==> config.mk <==
export PLATFORM = ihp-sg13g2
export DESIGN_NAME = mc_ctrl
export DESIGN_NICKNAME = d
export VERILOG_FILES = /design/src/rtl/mc_pkg.sv /design/src/rtl/mc_decode.sv /design/src/rtl/mc_ctrl.sv
export SDC_FILE = /design/constraint.sdc
export NUM_CORES = 1
export LEC_CHECK = 0
export BUFFER_PORTS_ARGS = -buffer_cell sg13g2_buf_2
export CORE_AREA = 18 18 81 84
export DETAILED_ROUTE_END_ITERATION = 8
export DIE_AREA = 0 0 99 102
export PLACE_DENSITY = 0.71
export SETUP_SLACK_MARGIN = 0.1
export SYNTH_ARGS = -nofsm -noshare
export SYNTH_HDL_FRONTEND = slang
export SYNTH_SLANG_ARGS = --single-unit
==> constraint.sdc <==
create_clock -name clk -period 0.94 [get_ports clk]
set_input_delay 0.141 -clock clk [delete_from_list [all_inputs] [get_ports clk]]
set_output_delay 0.141 -clock clk [all_outputs]
set_load 0.02 [all_outputs]
==> src/rtl/mc_pkg.sv <==
// Shared encodings for the multicycle MIPS controller: opcodes, functs, ALU ops,
// FSM states, datapath mux selects and the instruction-class record.
package mc_pkg;

    localparam logic [5:0] OP_RTYPE = 6'h00;
    localparam logic [5:0] OP_J     = 6'h02;
    localparam logic [5:0] OP_JAL   = 6'h03;
    localparam logic [5:0] OP_BEQ   = 6'h04;
    localparam logic [5:0] OP_ORI   = 6'h0D;
    localparam logic [5:0] OP_LUI   = 6'h0F;
    localparam logic [5:0] OP_LW    = 6'h23;
    localparam logic [5:0] OP_SW    = 6'h2B;

    localparam logic [5:0] FN_JR    = 6'h08;
    localparam logic [5:0] FN_ADDU  = 6'h21;
    localparam logic [5:0] FN_SUBU  = 6'h23;
    localparam logic [5:0] FN_AND   = 6'h24;
    localparam logic [5:0] FN_OR    = 6'h25;

    typedef enum logic [2:0] {
        ALU_ADDU = 3'd0,
        ALU_SUBU = 3'd1,
        ALU_AND  = 3'd2,
        ALU_OR   = 3'd3,
        ALU_LUI  = 3'd4
    } alu_op_e;

    typedef enum logic [3:0] {
        S_FETCH   = 4'd0,
        S_DECODE  = 4'd1,
        S_EXE_R   = 4'd2,
        S_EXE_I   = 4'd3,
        S_MEMADR  = 4'd4,
        S_MEM_RD  = 4'd5,
        S_MEM_WR  = 4'd6,
        S_WB_ALU  = 4'd7,
        S_WB_MEM  = 4'd8,
        S_BRANCH  = 4'd9,
        S_JUMP    = 4'd10,
        S_ILLEGAL = 4'd11
    } state_e;

    localparam logic [1:0] RD_RT = 2'd0, RD_RD = 2'd1, RD_RA = 2'd2;
    localparam logic [1:0] M2R_ALUOUT = 2'd0, M2R_MDR = 2'd1, M2R_PC = 2'd2;
    localparam logic [1:0] PCS_ALU = 2'd0, PCS_ALUOUT = 2'd1, PCS_JTGT = 2'd2, PCS_RS = 2'd3;
    localparam logic [1:0] SRCB_RT = 2'd0, SRCB_FOUR = 2'd1, SRCB_IMM = 2'd2, SRCB_BOFF = 2'd3;

    typedef struct packed {
        logic is_r_alu;
        logic is_ori;
        logic is_lui;
        logic is_lw;
        logic is_sw;
        logic is_beq;
        logic is_j;
        logic is_jal;
        logic is_jr;
        logic is_bad;
    } instr_class_t;

    function automatic alu_op_e funct_to_alu(input logic [5:0] funct);
        case (funct)
            FN_SUBU: return ALU_SUBU;
            FN_AND:  return ALU_AND;
            FN_OR:   return ALU_OR;
            default: return ALU_ADDU;
        endcase
    endfunction

endpackage

==> src/rtl/mc_decode.sv <==
// Combinational instruction classifier. With MC_CTRL_JUMP_EN undefined the
// jump flags stay low and j/jal/jr are reported as bad encodings.
module mc_decode
    import mc_pkg::*;
(
    input  logic [31:0]  instr,
    output instr_class_t cls
);

`ifdef MC_CTRL_JUMP_EN
    localparam logic JUMP_EN = 1'b1;
`else
    localparam logic JUMP_EN = 1'b0;
`endif

    logic [5:0] opcode;
    logic [5:0] funct;
    logic       unused_fields;

    assign opcode        = instr[31:26];
    assign funct         = instr[5:0];
    assign unused_fields = ^instr[25:6];

    always_comb begin
        cls = '0;
        case (opcode)
            OP_RTYPE: begin
                case (funct)
                    FN_ADDU, FN_SUBU, FN_AND, FN_OR: cls.is_r_alu = 1'b1;
                    FN_JR:                           cls.is_jr    = JUMP_EN;
                    default:                         ;
                endcase
            end
            OP_ORI:  cls.is_ori = 1'b1;
            OP_LUI:  cls.is_lui = 1'b1;
            OP_LW:   cls.is_lw  = 1'b1;
            OP_SW:   cls.is_sw  = 1'b1;
            OP_BEQ:  cls.is_beq = 1'b1;
            OP_J:    cls.is_j   = JUMP_EN;
            OP_JAL:  cls.is_jal = JUMP_EN;
            default: ;
        endcase
        cls.is_bad = ~(cls.is_r_alu | cls.is_ori | cls.is_lui | cls.is_lw | cls.is_sw |
                       cls.is_beq | cls.is_j | cls.is_jal | cls.is_jr);
    end

endmodule

==> src/rtl/mc_ctrl.sv <==
// Multicycle control FSM for the MIPS datapath. Define MC_CTRL_JUMP_EN to
// enable the j/jal/jr JUMP state; otherwise those encodings go to ILLEGAL.
module mc_ctrl
    import mc_pkg::*;
(
    input  logic        clk,
    input  logic        reset,
    input  logic [31:0] instr,
    input  logic        zero,
    output logic        pc_we,
    output logic        ir_we,
    output logic        rf_we,
    output logic        mem_we,
    output logic [2:0]  alu_op,
    output logic        alu_src_a,
    output logic [1:0]  alu_src_b,
    output logic        ext_op,
    output logic        aluout_we,
    output logic [1:0]  reg_dst,
    output logic [1:0]  mem_to_reg,
    output logic [1:0]  pc_src,
    output logic        retire,
    output logic        illegal,
    output logic [3:0]  state
);

    state_e       state_q, state_d;
    logic         run_q;
    instr_class_t cls;

    mc_decode u_decode (
        .instr (instr),
        .cls   (cls)
    );

`ifndef MC_CTRL_JUMP_EN
    logic unused_jump;
    assign unused_jump = cls.is_j ^ cls.is_jal ^ cls.is_jr;
`endif

    // run_q holds the FSM in FETCH for the edge that first samples reset high
    always_ff @(posedge clk) begin
        if (!reset) begin
            state_q <= S_FETCH;
            run_q   <= 1'b0;
        end else begin
            state_q <= state_d;
            run_q   <= 1'b1;
        end
    end

    always_comb begin
        state_d = state_q;
        if (!run_q) begin
            state_d = S_FETCH;
        end else begin
            case (state_q)
                S_FETCH:  state_d = S_DECODE;
                S_DECODE: begin
                    if (cls.is_bad)                  state_d = S_ILLEGAL;
                    else if (cls.is_r_alu)           state_d = S_EXE_R;
                    else if (cls.is_ori | cls.is_lui) state_d = S_EXE_I;
                    else if (cls.is_lw | cls.is_sw)  state_d = S_MEMADR;
                    else if (cls.is_beq)             state_d = S_BRANCH;
`ifdef MC_CTRL_JUMP_EN
                    else if (cls.is_j | cls.is_jal | cls.is_jr) state_d = S_JUMP;
`endif
                    else                             state_d = S_ILLEGAL;
                end
                S_EXE_R, S_EXE_I: state_d = S_WB_ALU;
                S_MEMADR:         state_d = cls.is_lw ? S_MEM_RD : S_MEM_WR;
                S_MEM_RD:         state_d = S_WB_MEM;
                S_ILLEGAL:        state_d = S_ILLEGAL;
                default:          state_d = S_FETCH;
            endcase
        end
    end

    always_comb begin
        pc_we      = 1'b0;
        ir_we      = 1'b0;
        rf_we      = 1'b0;
        mem_we     = 1'b0;
        alu_op     = ALU_ADDU;
        alu_src_a  = 1'b0;
        alu_src_b  = SRCB_RT;
        ext_op     = 1'b0;
        aluout_we  = 1'b0;
        reg_dst    = RD_RT;
        mem_to_reg = M2R_ALUOUT;
        pc_src     = PCS_ALU;
        retire     = 1'b0;
        illegal    = 1'b0;
        state      = 4'd0;
        if (reset && run_q) begin
            state = state_q;
            case (state_q)
                S_FETCH: begin
                    ir_we     = 1'b1;
                    pc_we     = 1'b1;
                    alu_src_b = SRCB_FOUR;
                end
                S_DECODE: begin
                    alu_src_b = SRCB_BOFF;
                    aluout_we = 1'b1;
                end
                S_EXE_R: begin
                    alu_src_a = 1'b1;
                    alu_op    = funct_to_alu(instr[5:0]);
                    aluout_we = 1'b1;
                end
                S_EXE_I: begin
                    alu_src_a = 1'b1;
                    alu_src_b = SRCB_IMM;
                    alu_op    = cls.is_lui ? ALU_LUI : ALU_OR;
                    aluout_we = 1'b1;
                end
                S_MEMADR: begin
                    alu_src_a = 1'b1;
                    alu_src_b = SRCB_IMM;
                    ext_op    = 1'b1;
                    aluout_we = 1'b1;
                end
                S_MEM_WR: begin
                    mem_we = 1'b1;
                    retire = 1'b1;
                end
                S_WB_ALU: begin
                    rf_we   = 1'b1;
                    reg_dst = cls.is_r_alu ? RD_RD : RD_RT;
                    retire  = 1'b1;
                end
                S_WB_MEM: begin
                    rf_we      = 1'b1;
                    mem_to_reg = M2R_MDR;
                    retire     = 1'b1;
                end
                S_BRANCH: begin
                    alu_src_a = 1'b1;
                    alu_op    = ALU_SUBU;
                    pc_src    = PCS_ALUOUT;
                    pc_we     = zero;
                    retire    = 1'b1;
                end
`ifdef MC_CTRL_JUMP_EN
                S_JUMP: begin
                    pc_we  = 1'b1;
                    retire = 1'b1;
                    pc_src = cls.is_jr ? PCS_RS : PCS_JTGT;
                    if (cls.is_jal) begin
                        rf_we      = 1'b1;
                        reg_dst    = RD_RA;
                        mem_to_reg = M2R_PC;
                    end
                end
`endif
                S_ILLEGAL: illegal = 1'b1;
                default:   ;
            endcase
        end
    end

endmodule

; ---- Word level (Yosys, flattened, before mapping)
; Cells that the tools add are included.
[totals]
reg_bits = 5
output_inout_bits = 24
elab_cells = 86
input_bits = 35
[classes]
muxes = 47
eq_ne = 19
bitwise = 7
reduce_logical = 11
[op_table]
columns = op, count
row1 = $eq A6 B6 Y1 const B, 6
row2 = $mux W1, 32
row3 = $pmux W4 S6, 1
row4 = $mux W4, 5
row5 = $eq A4 B3 Y1 const B, 4
row6 = $reduce_or A4 Y1, 4
row7 = $eq A4 B4 Y1 const B, 3
row8 = $eq A6 B4 Y1 const B, 2
row9 = $pmux W2 S3, 2
row10 = $pmux W3 S3, 1
row11 = $eq A4 B2 Y1 const B, 2
row12 = $or A1 B1 Y1, 7
row13 = $eq A6 B3 Y1 const B, 1
row14 = $logic_not A6 Y1, 1
row15 = $mux W2, 3
row16 = $mux W3, 2
row17 = $reduce_or A2 Y1, 3
row18 = $eq A4 B1 Y1 const B, 1
row19 = $logic_not A4 Y1, 1
row20 = $pmux W1 S2, 1
row21 = $reduce_and A2 Y1, 1
row22 = $logic_and A1 B1 Y1, 1

; ---- Logic depth before layout (Yosys ltp)
; Gate-level depths: netlist of run 1.
[logic_depth]
word_depth = 11
ltp_mapped = 7
depth_no_buf = 5

; ---- Modules after synthesis
; From an unflattened synthesis of run 1, not the netlist that was laid out.
[unflattened]
cells_unflattened = 124
area_unflattened_um2 = 1310.0
[by_module_without_submodules]
columns = module, area_each_um2, n_inst, seq_area_each_um2, cells_each
row1 = mc_ctrl, 1075.9, 1, 244.9, 99
row2 = mc_decode, 234.1, 1, 0.0, 25

; ---- Worst setup path after synthesis of run 1
; No wires, ideal clock.
[synth_timing]
kind = register to output
start = register state_q[1]
end = output alu_op[0]
stages_incl_launch_ff = 5
path_buffers = 1
arrival_ns = 0.923
required_ns = 0.799
setup_slack_ns = -0.124
cell_sequence = dfrbpq_1 -> buf_1 -> nor2b_1 -> a21oi_1 -> nor4_1
[synth_between]
elab_chain_len = 3
[synth_lines]
columns = item, line_no
row1 = "start, declared", mc_ctrl.sv:27  ; state_e state_q, state_d;
row2 = "start signal, assigned", mc_ctrl.sv:47  ; state_q <= state_d;
row3 = $eq A4 B4 Y1 / $eq A4 B2 Y1 (equally long branches), mc_ctrl.sv:97  ; case (state_q)
row4 = $pmux W3 S3 *, mc_ctrl.sv:97
row5 = $mux W3 *, mc_ctrl.sv:95  ; if (reset && run_q) begin
row6 = "end, declared", mc_ctrl.sv:14  ; output logic [2:0] alu_op,
; Mark *: on every way between the ends. The rest lies on a longest branch, timed or not.

; ---- Worst setup path in the final report of run 1
[layout_timing]
start = input instr[29]
end = register state_q[1]
[layout_between]
elab_chain_len = 9
[layout_lines]
columns = item, line_no
row1 = "start, declared", mc_ctrl.sv:8  ; input logic [31:0] instr,
row2 = $eq A6 B4 Y1 / $logic_not A6 Y1 (equally long branches), mc_decode.sv:26  ; case (opcode)
row3 = $mux W1, mc_decode.sv:26
row4 = $or A1 B1 Y1 (5 in series), mc_decode.sv:43  ; cls.is_bad = ~(cls.is_r_alu | cls.is_ori | cls.is_lui | cls.is_lw | cls.is_sw |
row5 = $mux W4, mc_ctrl.sv:60  ; if (cls.is_bad) state_d = S_ILLEGAL;
row6 = $pmux W4 S6 *, mc_ctrl.sv:57  ; case (state_q)
; Marks and branches as above.
; A chain may end at the register's enable or synchronous reset.

==> results of run 1 <==
[state kept, by name (all words and copies together) (netlist names)]
name     count
run_q        1
state_q      4
[kinds of logic after synthesis]
group / Yosys count
other cells: 2
flops: 5
compound gates: 19
buf+inv: 18
simple gates: 71
xor+xnor: 1
[worst max path at each step]
| stage | cells past startpoint | startpoint | slack, ns | end |
|---|---|---|---|---|
| after CTS | 6 | state_q[1]$_SDFF_PN0_ | -0.12 | alu_src_a |
| final | 12 | instr[29] | -0.16 | state_q[1]$_SDFF_PN0_ |
| after global routing | 6 | state_q[1]$_SDFF_PN0_ | -0.21 | alu_src_a |
| after detailed placement | 7 | instr[26] | -0.17 | alu_op[2] |
| after floorplan | 5 | state_q[0]$_SDFF_PN0_ | 0.06 | aluout_we |
| after global placement | 7 | instr[26] | -0.13 | alu_op[2] |
[through the flow]
stage | instances | hold WS, ns | setup WS [ns] | power (mW) | utilization
2_1_floorplan | 122 | 0.173 | 0.0578 | 0.411 | -
3_3_place_gp | 181 | 0.243 | -0.131 | 0.484 | 0.462
3_5_place_dp | 181 | 0.247 | -0.170 | 0.491 | 0.462
4_1_cts | 201 | 0.0989 | -0.116 | 0.659 | 0.559
5_1_grt | 214 | 0.0914 | -0.213 | 0.780 | 0.654
6_report | 214 | 0.105 | -0.164 | 0.737 | 0.654
[cell type report]
| class | instances | area, um^2 | share of cell area |
|---|---|---|---|
| clock buffer | 3 | 27.2 | 0.0104 |
| inverter | 7 | 47.2 | 0.0180 |
| multi-input combinational | 91 | 1070 | 0.407 |
| sequential | 5 | 254 | 0.0968 |
| tie | 8 | 58.1 | 0.0221 |
| timing repair buffer | 99 | 1160 | 0.443 |
| clock inverter | 1 | 5.44 | 0.00207 |
[critical path, stage by stage]
cell      delay, ns
buf_16         0.06
nor4_2         0.15
buf_1          0.10
buf_1          0.06
buf_2          0.07
buf_2          0.07
buf_2          0.06
buf_1          0.06
nand3b_1       0.09
nand4_1        0.07
nand3_1        0.11
and2_1         0.09
[synthesized netlist by cell type, drive strengths merged]
master / count / area, um^2
dfrbpq: 5 / 245
a21oi: 10 / 90.7
nand2b: 3 / 27.2
a221oi: 1 / 14.5
or4: 1 / 14.5
xnor2: 1 / 14.5
nor2: 18 / 131
buf: 11 / 81.6
nand2: 13 / 94.3
a21o: 1 / 12.7
o21ai: 7 / 63.5
and3: 1 / 12.7
inv: 7 / 38.1
tiehi: 1 / 7.26
or2: 1 / 9.07
nand3: 5 / 45.4
nand4: 3 / 32.7
tielo: 1 / 7.26
nor2b: 6 / 58.1
nor3: 6 / 54.4
nand3b: 1 / 12.7
and2: 6 / 54.4
nor4: 7 / 87.1
[repair_timing]
item,in CTS,in global routing
setup endpoints to repair,23,25
hold buffers,0,0
setup buffers,16,13
resized for setup,41,41
pin swaps,14,9
[power groups by stage]
stage          Combinational [mW]  Clock [mW]  Sequential [mW]
2_1_floorplan               0.108           0            0.302
3_3_place_gp                0.179           0            0.306
3_5_place_dp                0.186           0            0.306
4_1_cts                     0.233       0.120            0.306
5_1_grt                     0.332       0.139            0.309
6_report                    0.312       0.117            0.309
[per-layer routing]
metal / global-route usage / part of all wire / vias up
Metal2: 0.179 / 0.57 / 572
Metal1: - / - / 580
Metal4: 0 / 0.099 / 0
Metal5: 0 / 0 / -
Metal3: 0.0728 / 0.33 / 77
==> out/results.ini, run 1 <==
[grt]
grt_start_max_net_pins=9
grt_pass1_vias=1054
antenna_found_initial=0
grt_usage=0.0602
grt_pass1_wl_um=6850
grt_overflow=0

[timing]
maxSlewHeadroom=0.934
tns_ns=-1.93
clock_skew_ns=0.00126
hold_viol_final=0
layout_min_cycle_time_ns=1.10
maxSlewViolCount=0
fanout_violations=0
min_period_over_period=1.17
worst_pin_slew_ns=0.167
max_freq_mhz=906
setup_violations=21
setup_ws_ns=-0.164
grt_setup_unrepaired=yes

[synth]
synth_xor_area_frac=0.0120
yosysWarnings=1
synth_comb_area_leader=simple AND/OR/NAND/NOR gates
syn_avg_cell_area_um2=10.4
syn_inst=116
synth_compound_area_frac=0.150
ys_types=26
synth_mux_area_frac=0
synth-simple-area-share=0.524
synth_area_um2=1210
ys_ff_latch=5
yosysSeqAreaShare=0.203

[pwr]
swShare=0.285
p_int_mw=0.527
pwr-share-comb=0.423
leakagePower_nw=115
p_sw_mw=0.210
vdd_drop_max_mv=1.10
p_clk_frac=0.159
power_frac_seq=0.418
p_per_area_nw_per_um2=281

[worst_setup_path]
arrival_ns=1.13
endpoint_kind=flop
ff2ff_setup_slack_ns=-0.10
critical_path_class=input port to flop
cp.required_ns=0.97
critPathMaxFanout=2
r2r_end=state_q[3]$_SDFF_PN0_
worst_setup_path_start_kind=input port
rr_worst_depth=8
reg2reg_from=state_q[0]$_SDFF_PN0_

[route]
routed_wl_um=5280
drt_iter0_drc=100
wl_metal2_um=3020
vias_per_cell=5.74
ant_nets=0
drc_errors=0
dr_wl_metal3_um=1750
vias=1229
routedWlPerCell_um=24.7
wl_metal4_um=523
first_pass_iters=4

[place]
gp_congestion=0.489
placed_area_um2=1850
port_buffers=35
dp_hpwl_um=3300

[die]
start_util=0.301
die_x_um=99
rows=17
fp.dieH_um=102
core_region_area_um2=4010
ios=59
dieArea_um2=10100
n_tap_cell=0

[clock_tree]
clock_latency_ns=0.14
h-tree-depth=1
cts_sinks=5
path_clk_slew_ns=0.04
cts-root-buf=buf_2
cts_made_buffers=3
cts_tree=built
clockBufferDepth=2

[status]
status=finished with violations
violations=negative setup slack

[finish]
final_cell_mix=47 x buf_2, 35 x buf_1, 14 x buf_8, 11 x nor2_2, 8 x a21oi_2
fin_area_um2=2620
syn2layout_area_growth_pct=117
fillCellCount=199
final_nets=250
diodes=0
final_common_cell=buf_2
layout-drive-gt1-share=0.565

[hold_path]
hp-class=input port to flop
hold_path_depth=1
min_to=run_q$_DFF_P_
hold_start=reset

[job]
drv_cap=0

Power figures use the tool's default switching activity.
==> run 2: changes to the inputs <==
- CELL_PAD_IN_SITES_DETAIL_PLACEMENT: unset -> 0
- CELL_PAD_IN_SITES_GLOBAL_PLACEMENT: unset -> 1
- CORE_AREA: 18 18 81 84 -> unset
- CORE_MARGIN: unset -> 18
- CORE_UTILIZATION: unset -> 25
- DIE_AREA: 0 0 99 102 -> unset
- PLACE_DENSITY: 0.71 -> 0.86
- clock period: 0.94 -> 0.89 ns (I/O delays scaled with it)
==> run 2 against run 1 <==
- the flow still finishes with violations (negative setup slack)
- critical path depth shrank 6
- highest routed layer unchanged
- worst hold slack lost 0.013 ns
- core utilization shrank 9.1 points
- critical path type is now flop to primary output
- first-iteration DRC count shrank 18%
- sequential share of layout area shrank 0.099 points
- die area grew 10%
- clock skew grew 0.0021 ns
==> out/results.ini, run 2 (synthesized netlist as in run 1, its figures left out) <==
[status]
status=finished with violations
violations=negative setup slack

[die]
start_util=0.257
ios=59
rows=18
dieArea_um2=11100
n_tap_cell=0
core_region_area_um2=4700
die_x_um=106
fp.dieH_um=106

[worst_setup_path]
cp.required_ns=0.76
path_buf_inv=2
path_delay_family=simple AND/OR/NAND/NOR gates
arrival_ns=0.90
endpoint_kind=primary output
cp_slowest_stage_delay_ns=0.22
cp_cell_sequence=buf_8 > nand2b_1 > nand2_1 > a21oi_2 > nor4_2 > buf_2
critPathMaxFanout=7
critical_path_class=flop to primary output
worst_setup_path_start_kind=flop
cp_slowest_cell=dfrbpq_2

[timing]
min_period_over_period=1.16
fanout_violations=0
layout_min_cycle_time_ns=1.04
hold_viol_final=0
maxSlewViolCount=0
setup_violations=19
clock_skew_ns=0.00340
max_freq_mhz=965
maxSlewHeadroom=0.942
grt_setup_unrepaired=yes
worst_pin_slew_ns=0.145
setup_ws_ns=-0.146

[clock_tree]
cts_made_buffers=3
cts_sinks=5
hold_buffers=0
cts-root-buf=buf_2
clockBufferDepth=2
cts_tree=built
h-tree-depth=1
path_clk_slew_ns=0.04
clock_latency_ns=0.14

[route]
drc_errors=0
wl_metal4_um=121
routed_wl_um=4880
drt_iter0_drc=82
first_pass_iters=4
vias=1140
routedWlPerCell_um=22.6
dr.max_layer_used=Metal4
wl_metal2_um=2860
ant_nets=0
dr_wl_metal3_um=1900
vias_per_cell=5.28

[pwr]
p_per_area_nw_per_um2=291
power_mw=0.770
vdd_drop_max_mv=1.63
leakagePower_nw=154

[hold_path]
hp-class=input port to flop

[grt]
grt_usage=0.0563
antenna_found_initial=0
grt_start_max_net_pins=9
grt_pass1_vias=1129
grt_pass1_wl_um=6970
grt_overflow=0

[place]
dp_hpwl_um=3330
dp_slack_ns=-0.133
gp_congestion=0.511
port_buffers=35

[finish]
regMostFlops=state_q
reg_top3=state_q: 4 flops, run_q: 1 flops
final_cell_mix=44 x buf_1, 36 x buf_2, 22 x buf_8, 12 x nor2_2
largest_register_ffs=4
diodes=0
final_nets=252
layout-drive-gt1-share=0.532
final_common_cell=buf_1
syn2layout_area_growth_pct=119

[job]
drv_cap=0

==> run 2: cell count changes in the layout (fill, tap and decap cells not counted), moves of 2 or more <==
cell / before / now
buf_1: 35 / 44
buf_16: 3 / 1
buf_4: 3 / 1
a21oi_2: 8 / 6
buf_2: 47 / 36
a21oi_1: 2 / 4
buf_8: 14 / 22
==> run 2: area by class of cell <==
cell class,instances,area [um^2]
flip-flops and latches,5,254
repair buffers,101,1200
multi-input cells,91,1060
fillers,262,2050
clock buffers,3,27.2
inverters,7,47.2
tie cells,8,58.1
clock inverters,1,5.44
==> run 2: worst paths after layout <==
kind / from / end / slack [ns] / cells past startpoint
worst max register to register: state_q[0]$_SDFF_PN0_ / state_q[3]$_SDFF_PN0_ / -0.14 / 7
worst min-delay path: reset / run_q$_DFF_P_ / 0.09 / 1
worst min register to register: state_q[2]$_SDFF_PN0_ / state_q[2]$_SDFF_PN0_ / 0.44 / 2
worst max-delay path: state_q[1]$_SDFF_PN0_ / alu_op[0] / -0.15 / 6
==> run 2: metal layers <==
layer,GRT usage,vias up
Metal5,0,-
Metal4,0,0
Metal3,0.0808,23
Metal2,0.154,529
Metal1,-,588
==> run 2: what timing repair did <==
action,4_1_cts,5_1_grt
pin swaps,20,15
setup buffers,21,9
gates resized for setup,45,20
endpoints found under the setup margin,25,25
==> run 2: per-stage QoR <==
stage          cells  utilization  setup TNS (ns)  hold WS (ns)  instance area [um^2]
3_3_place_gp     182        0.415          -0.689         0.236                  1950
3_5_place_dp     182        0.415          -0.978         0.237                  1950
2_1_floorplan    122            -               0         0.166                  1490
4_1_cts          207        0.524           -1.56        0.0859                  2460
6_report         216        0.564           -1.93        0.0922                  2650
5_1_grt          216        0.564           -3.32        0.0837                  2650
==> run 2: power breakdown <==
part	internal, mW	switching (mW)
registers	0.317	0.00878
logic	0.168	0.150
clock network	0.0694	0.0573
total	0.554	0.216
==> run 3: changes to the inputs <==
- ABC_AREA: unset -> 1
- BUFFER_PORTS_ARGS: -buffer_cell sg13g2_buf_2 -> unset
- CORE_AREA: unset -> 18 18 81 84
- CORE_MARGIN: 18 -> unset
- CORE_UTILIZATION: 25 -> unset
- DIE_AREA: unset -> 0 0 99 102
- DONT_BUFFER_PORTS: unset -> 1
- PLACE_DENSITY: 0.86 -> 0.76
- SETUP_SLACK_MARGIN: 0.1 -> unset
==> run 3 against run 2 <==
- the flow still finishes with violations (negative setup slack)
- core utilization fell by 7.7 points
- largest power group unchanged
- synthesized cell count is 4.3% higher
- sequential power rose by 4%
- first-iteration DRC count decreased by 6.1%
- non-clock buffer count decreased by 48
==> out/results.ini, run 3 <==
[synth]
yosysWarnings=1
syn_avg_cell_area_um2=10.6
synth_area_um2=1280
ys_top_cells_by_count=19 x nand2_1, 15 x inv_1, 13 x nor2_2
yosysSeqAreaShare=0.191
yosysMostFrequentCell=nand2_1
syn_inst=121
ys_ff_latch=5
netlist.area_leader.share=0.191
yosys-top-cells-area=dfrbpq_1 19%, nor2_2 11%, nand2_1 11%, nand2_2 6.8%, inv_1 6.4%
ys_types=24
synth_flop_cell=dfrbpq_1
yosys.area.top_type=dfrbpq_1

[timing]
grt_setup_unrepaired=yes
fanout_violations=0
setup_violations=21
tns_ns=-1.75
max_freq_mhz=971
maxSlewHeadroom=0.915
hold_viol_final=0
layout_min_cycle_time_ns=1.03
worst_pin_slew_ns=0.212
setup_ws_ns=-0.140
maxSlewViolCount=0
min_period_over_period=1.16
clock_skew_ns=0.000472

[clock_tree]
path_clk_slew_ns=0.04
cts-root-buf=buf_2
cts_sinks=5
cts_made_buffers=3
h-tree-depth=1
clock_latency_ns=0.14
clockBufferDepth=2
cts_tree=built

[die]
ios=59
fp.dieH_um=102
start_util=0.319
dieArea_um2=10100
die_x_um=99
rows=17
n_tap_cell=0
core_region_area_um2=4010

[route]
wl_metal4_um=16
routed_wl_um=3440
drc_errors=0
dr_wl_metal3_um=1360
vias_per_cell=4.73
ant_nets=0
drt_iter0_drc=77
first_pass_iters=4
routedWlPerCell_um=19.1
vias=852
wl_metal2_um=2070

[grt]
grt_pass1_wl_um=5480
antenna_found_initial=0
grt_pass1_vias=867
grt_usage=0.0479
grt_overflow=0
grt_start_max_net_pins=7

[finish]
reg_top3=state_q: 4 flops, run_q: 1 flops
final-seq-area_um2=252
final_common_cell=buf_1
largest_register_ffs=4
final_nets=216
final_util=0.486
multi_input_area_um2=907
layout-drive-gt1-share=0.500
diodes=0
syn2layout_area_growth_pct=52.3
fillCellCount=265
regMostFlops=state_q
final_cell_mix=25 x buf_1, 22 x buf_2, 17 x nor2_2, 15 x nand2_1, 12 x nand2_2

[pwr]
p_sw_mw=0.223
pwr-share-comb=0.362
p_clk_frac=0.173
p_int_mw=0.509
swShare=0.304
p_per_area_nw_per_um2=375
power_frac_seq=0.465
leakagePower_nw=138
vdd_drop_max_mv=6.30

[place]
port_buffers=0
gp_congestion=0.499
dp_hpwl_um=2800

[worst_setup_path]
arrival_ns=0.90
critical_path_class=flop to primary output
cp_slowest_cell=dfrbpq_2
cp_slowest_stage_delay_ns=0.21
endpoint_kind=primary output
cp_cell_sequence=nor2_2 > nand2_2 > nor2_1 > a21oi_1 > a21oi_1 > buf_2
cpMostUsedCell=a21oi_1
ff2ff_setup_slack_ns=-0.06
worst_setup_path_start_kind=flop
critPathMaxFanout=4
cp.required_ns=0.76

[status]
status=finished with violations
violations=negative setup slack

[job]
drv_cap=0

[hold_path]
hp-class=input port to flop

## run 3: cell types whose count changed after synthesis, sizes merged, moves of 2 or more
cell   before  now
o21ai       7    3
buf        11    4
and2        6    1
inv         7   22
nand3       5    7
nand2      13   27
nor4        7    1
nor2       18   22
nor2b       6    4
## run 3: per-stage QoR
step	hold slack (ns)	instance area, um^2	setup WS (ns)	power [mW]	instances
floorplan	0.166	1340	-0.0496	0.495	127
global placement	0.166	1620	-0.0268	0.548	164
detailed placement	0.166	1620	-0.0356	0.552	164
CTS	0.0150	1850	-0.137	0.711	179
global route	0.162	1950	-0.215	0.778	180
finish	0.170	1950	-0.140	0.731	180
## run 3: timing repair
action,in CTS,in global routing
gates resized for setup,29,14
hold buffers,0,1
setup buffers,12,3
pin swaps,13,17
setup endpoints to repair,22,25
hold endpoints to repair,0,1
## run 3: power groups by stage
stage / sequential [mW] / clock [mW] / combinational, mW
2_1_floorplan: 0.341 / 0 / 0.155
6_report: 0.340 / 0.126 / 0.265
3_5_place_dp: 0.343 / 0 / 0.209
4_1_cts: 0.340 / 0.129 / 0.242
5_1_grt: 0.342 / 0.145 / 0.291
3_3_place_gp: 0.342 / 0 / 0.206
## run 3: final timing paths
kind,startpoint,endpoint,cells past startpoint
worst max-delay path,state_q[2]$_SDFF_PN0_,alu_op[0],6
worst min-delay path,instr[30],state_q[2]$_SDFF_PN0_,3
worst max register to register,state_q[2]$_SDFF_PN0_,state_q[2]$_SDFF_PN0_,9
worst min register to register,state_q[0]$_SDFF_PN0_,state_q[2]$_SDFF_PN0_,5
## run 3: area by class of cell
type,count,area share
clock inverters,1,0.00279
clock buffers,3,0.0140
multi-input cells,88,0.465
flip-flops and latches,5,0.129
repair buffers,53,0.282
inverters,22,0.0772
tie cells,8,0.0298
## run 3: cells by family (layout without fill, tap and decap cells)
family	count (synthesis)	after routing	share of synthesized area
buffers and inverters	26	79	0.137
other	2	8	0.0113
flip-flops	5	5	0.191
AO/OA/AOI/OAI	15	15	0.125
AND/OR/NAND/NOR	73	73	0.535
## run 3: critical path, delay by kind of cell, from the launching register on
family / cells / cell delay (ns)
buf+inv: 1 / 0.11
flops: 1 / 0.21
compound gates: 2 / 0.16
simple gates: 3 / 0.27
## run 3: per-layer routing
metal,vias to the layer above,part of all wire,global-route usage
Metal1,489,-,-
Metal2,357,0.60,0.131
Metal3,6,0.39,0.0673
Metal4,0,0.0046,0
Metal5,-,0,0
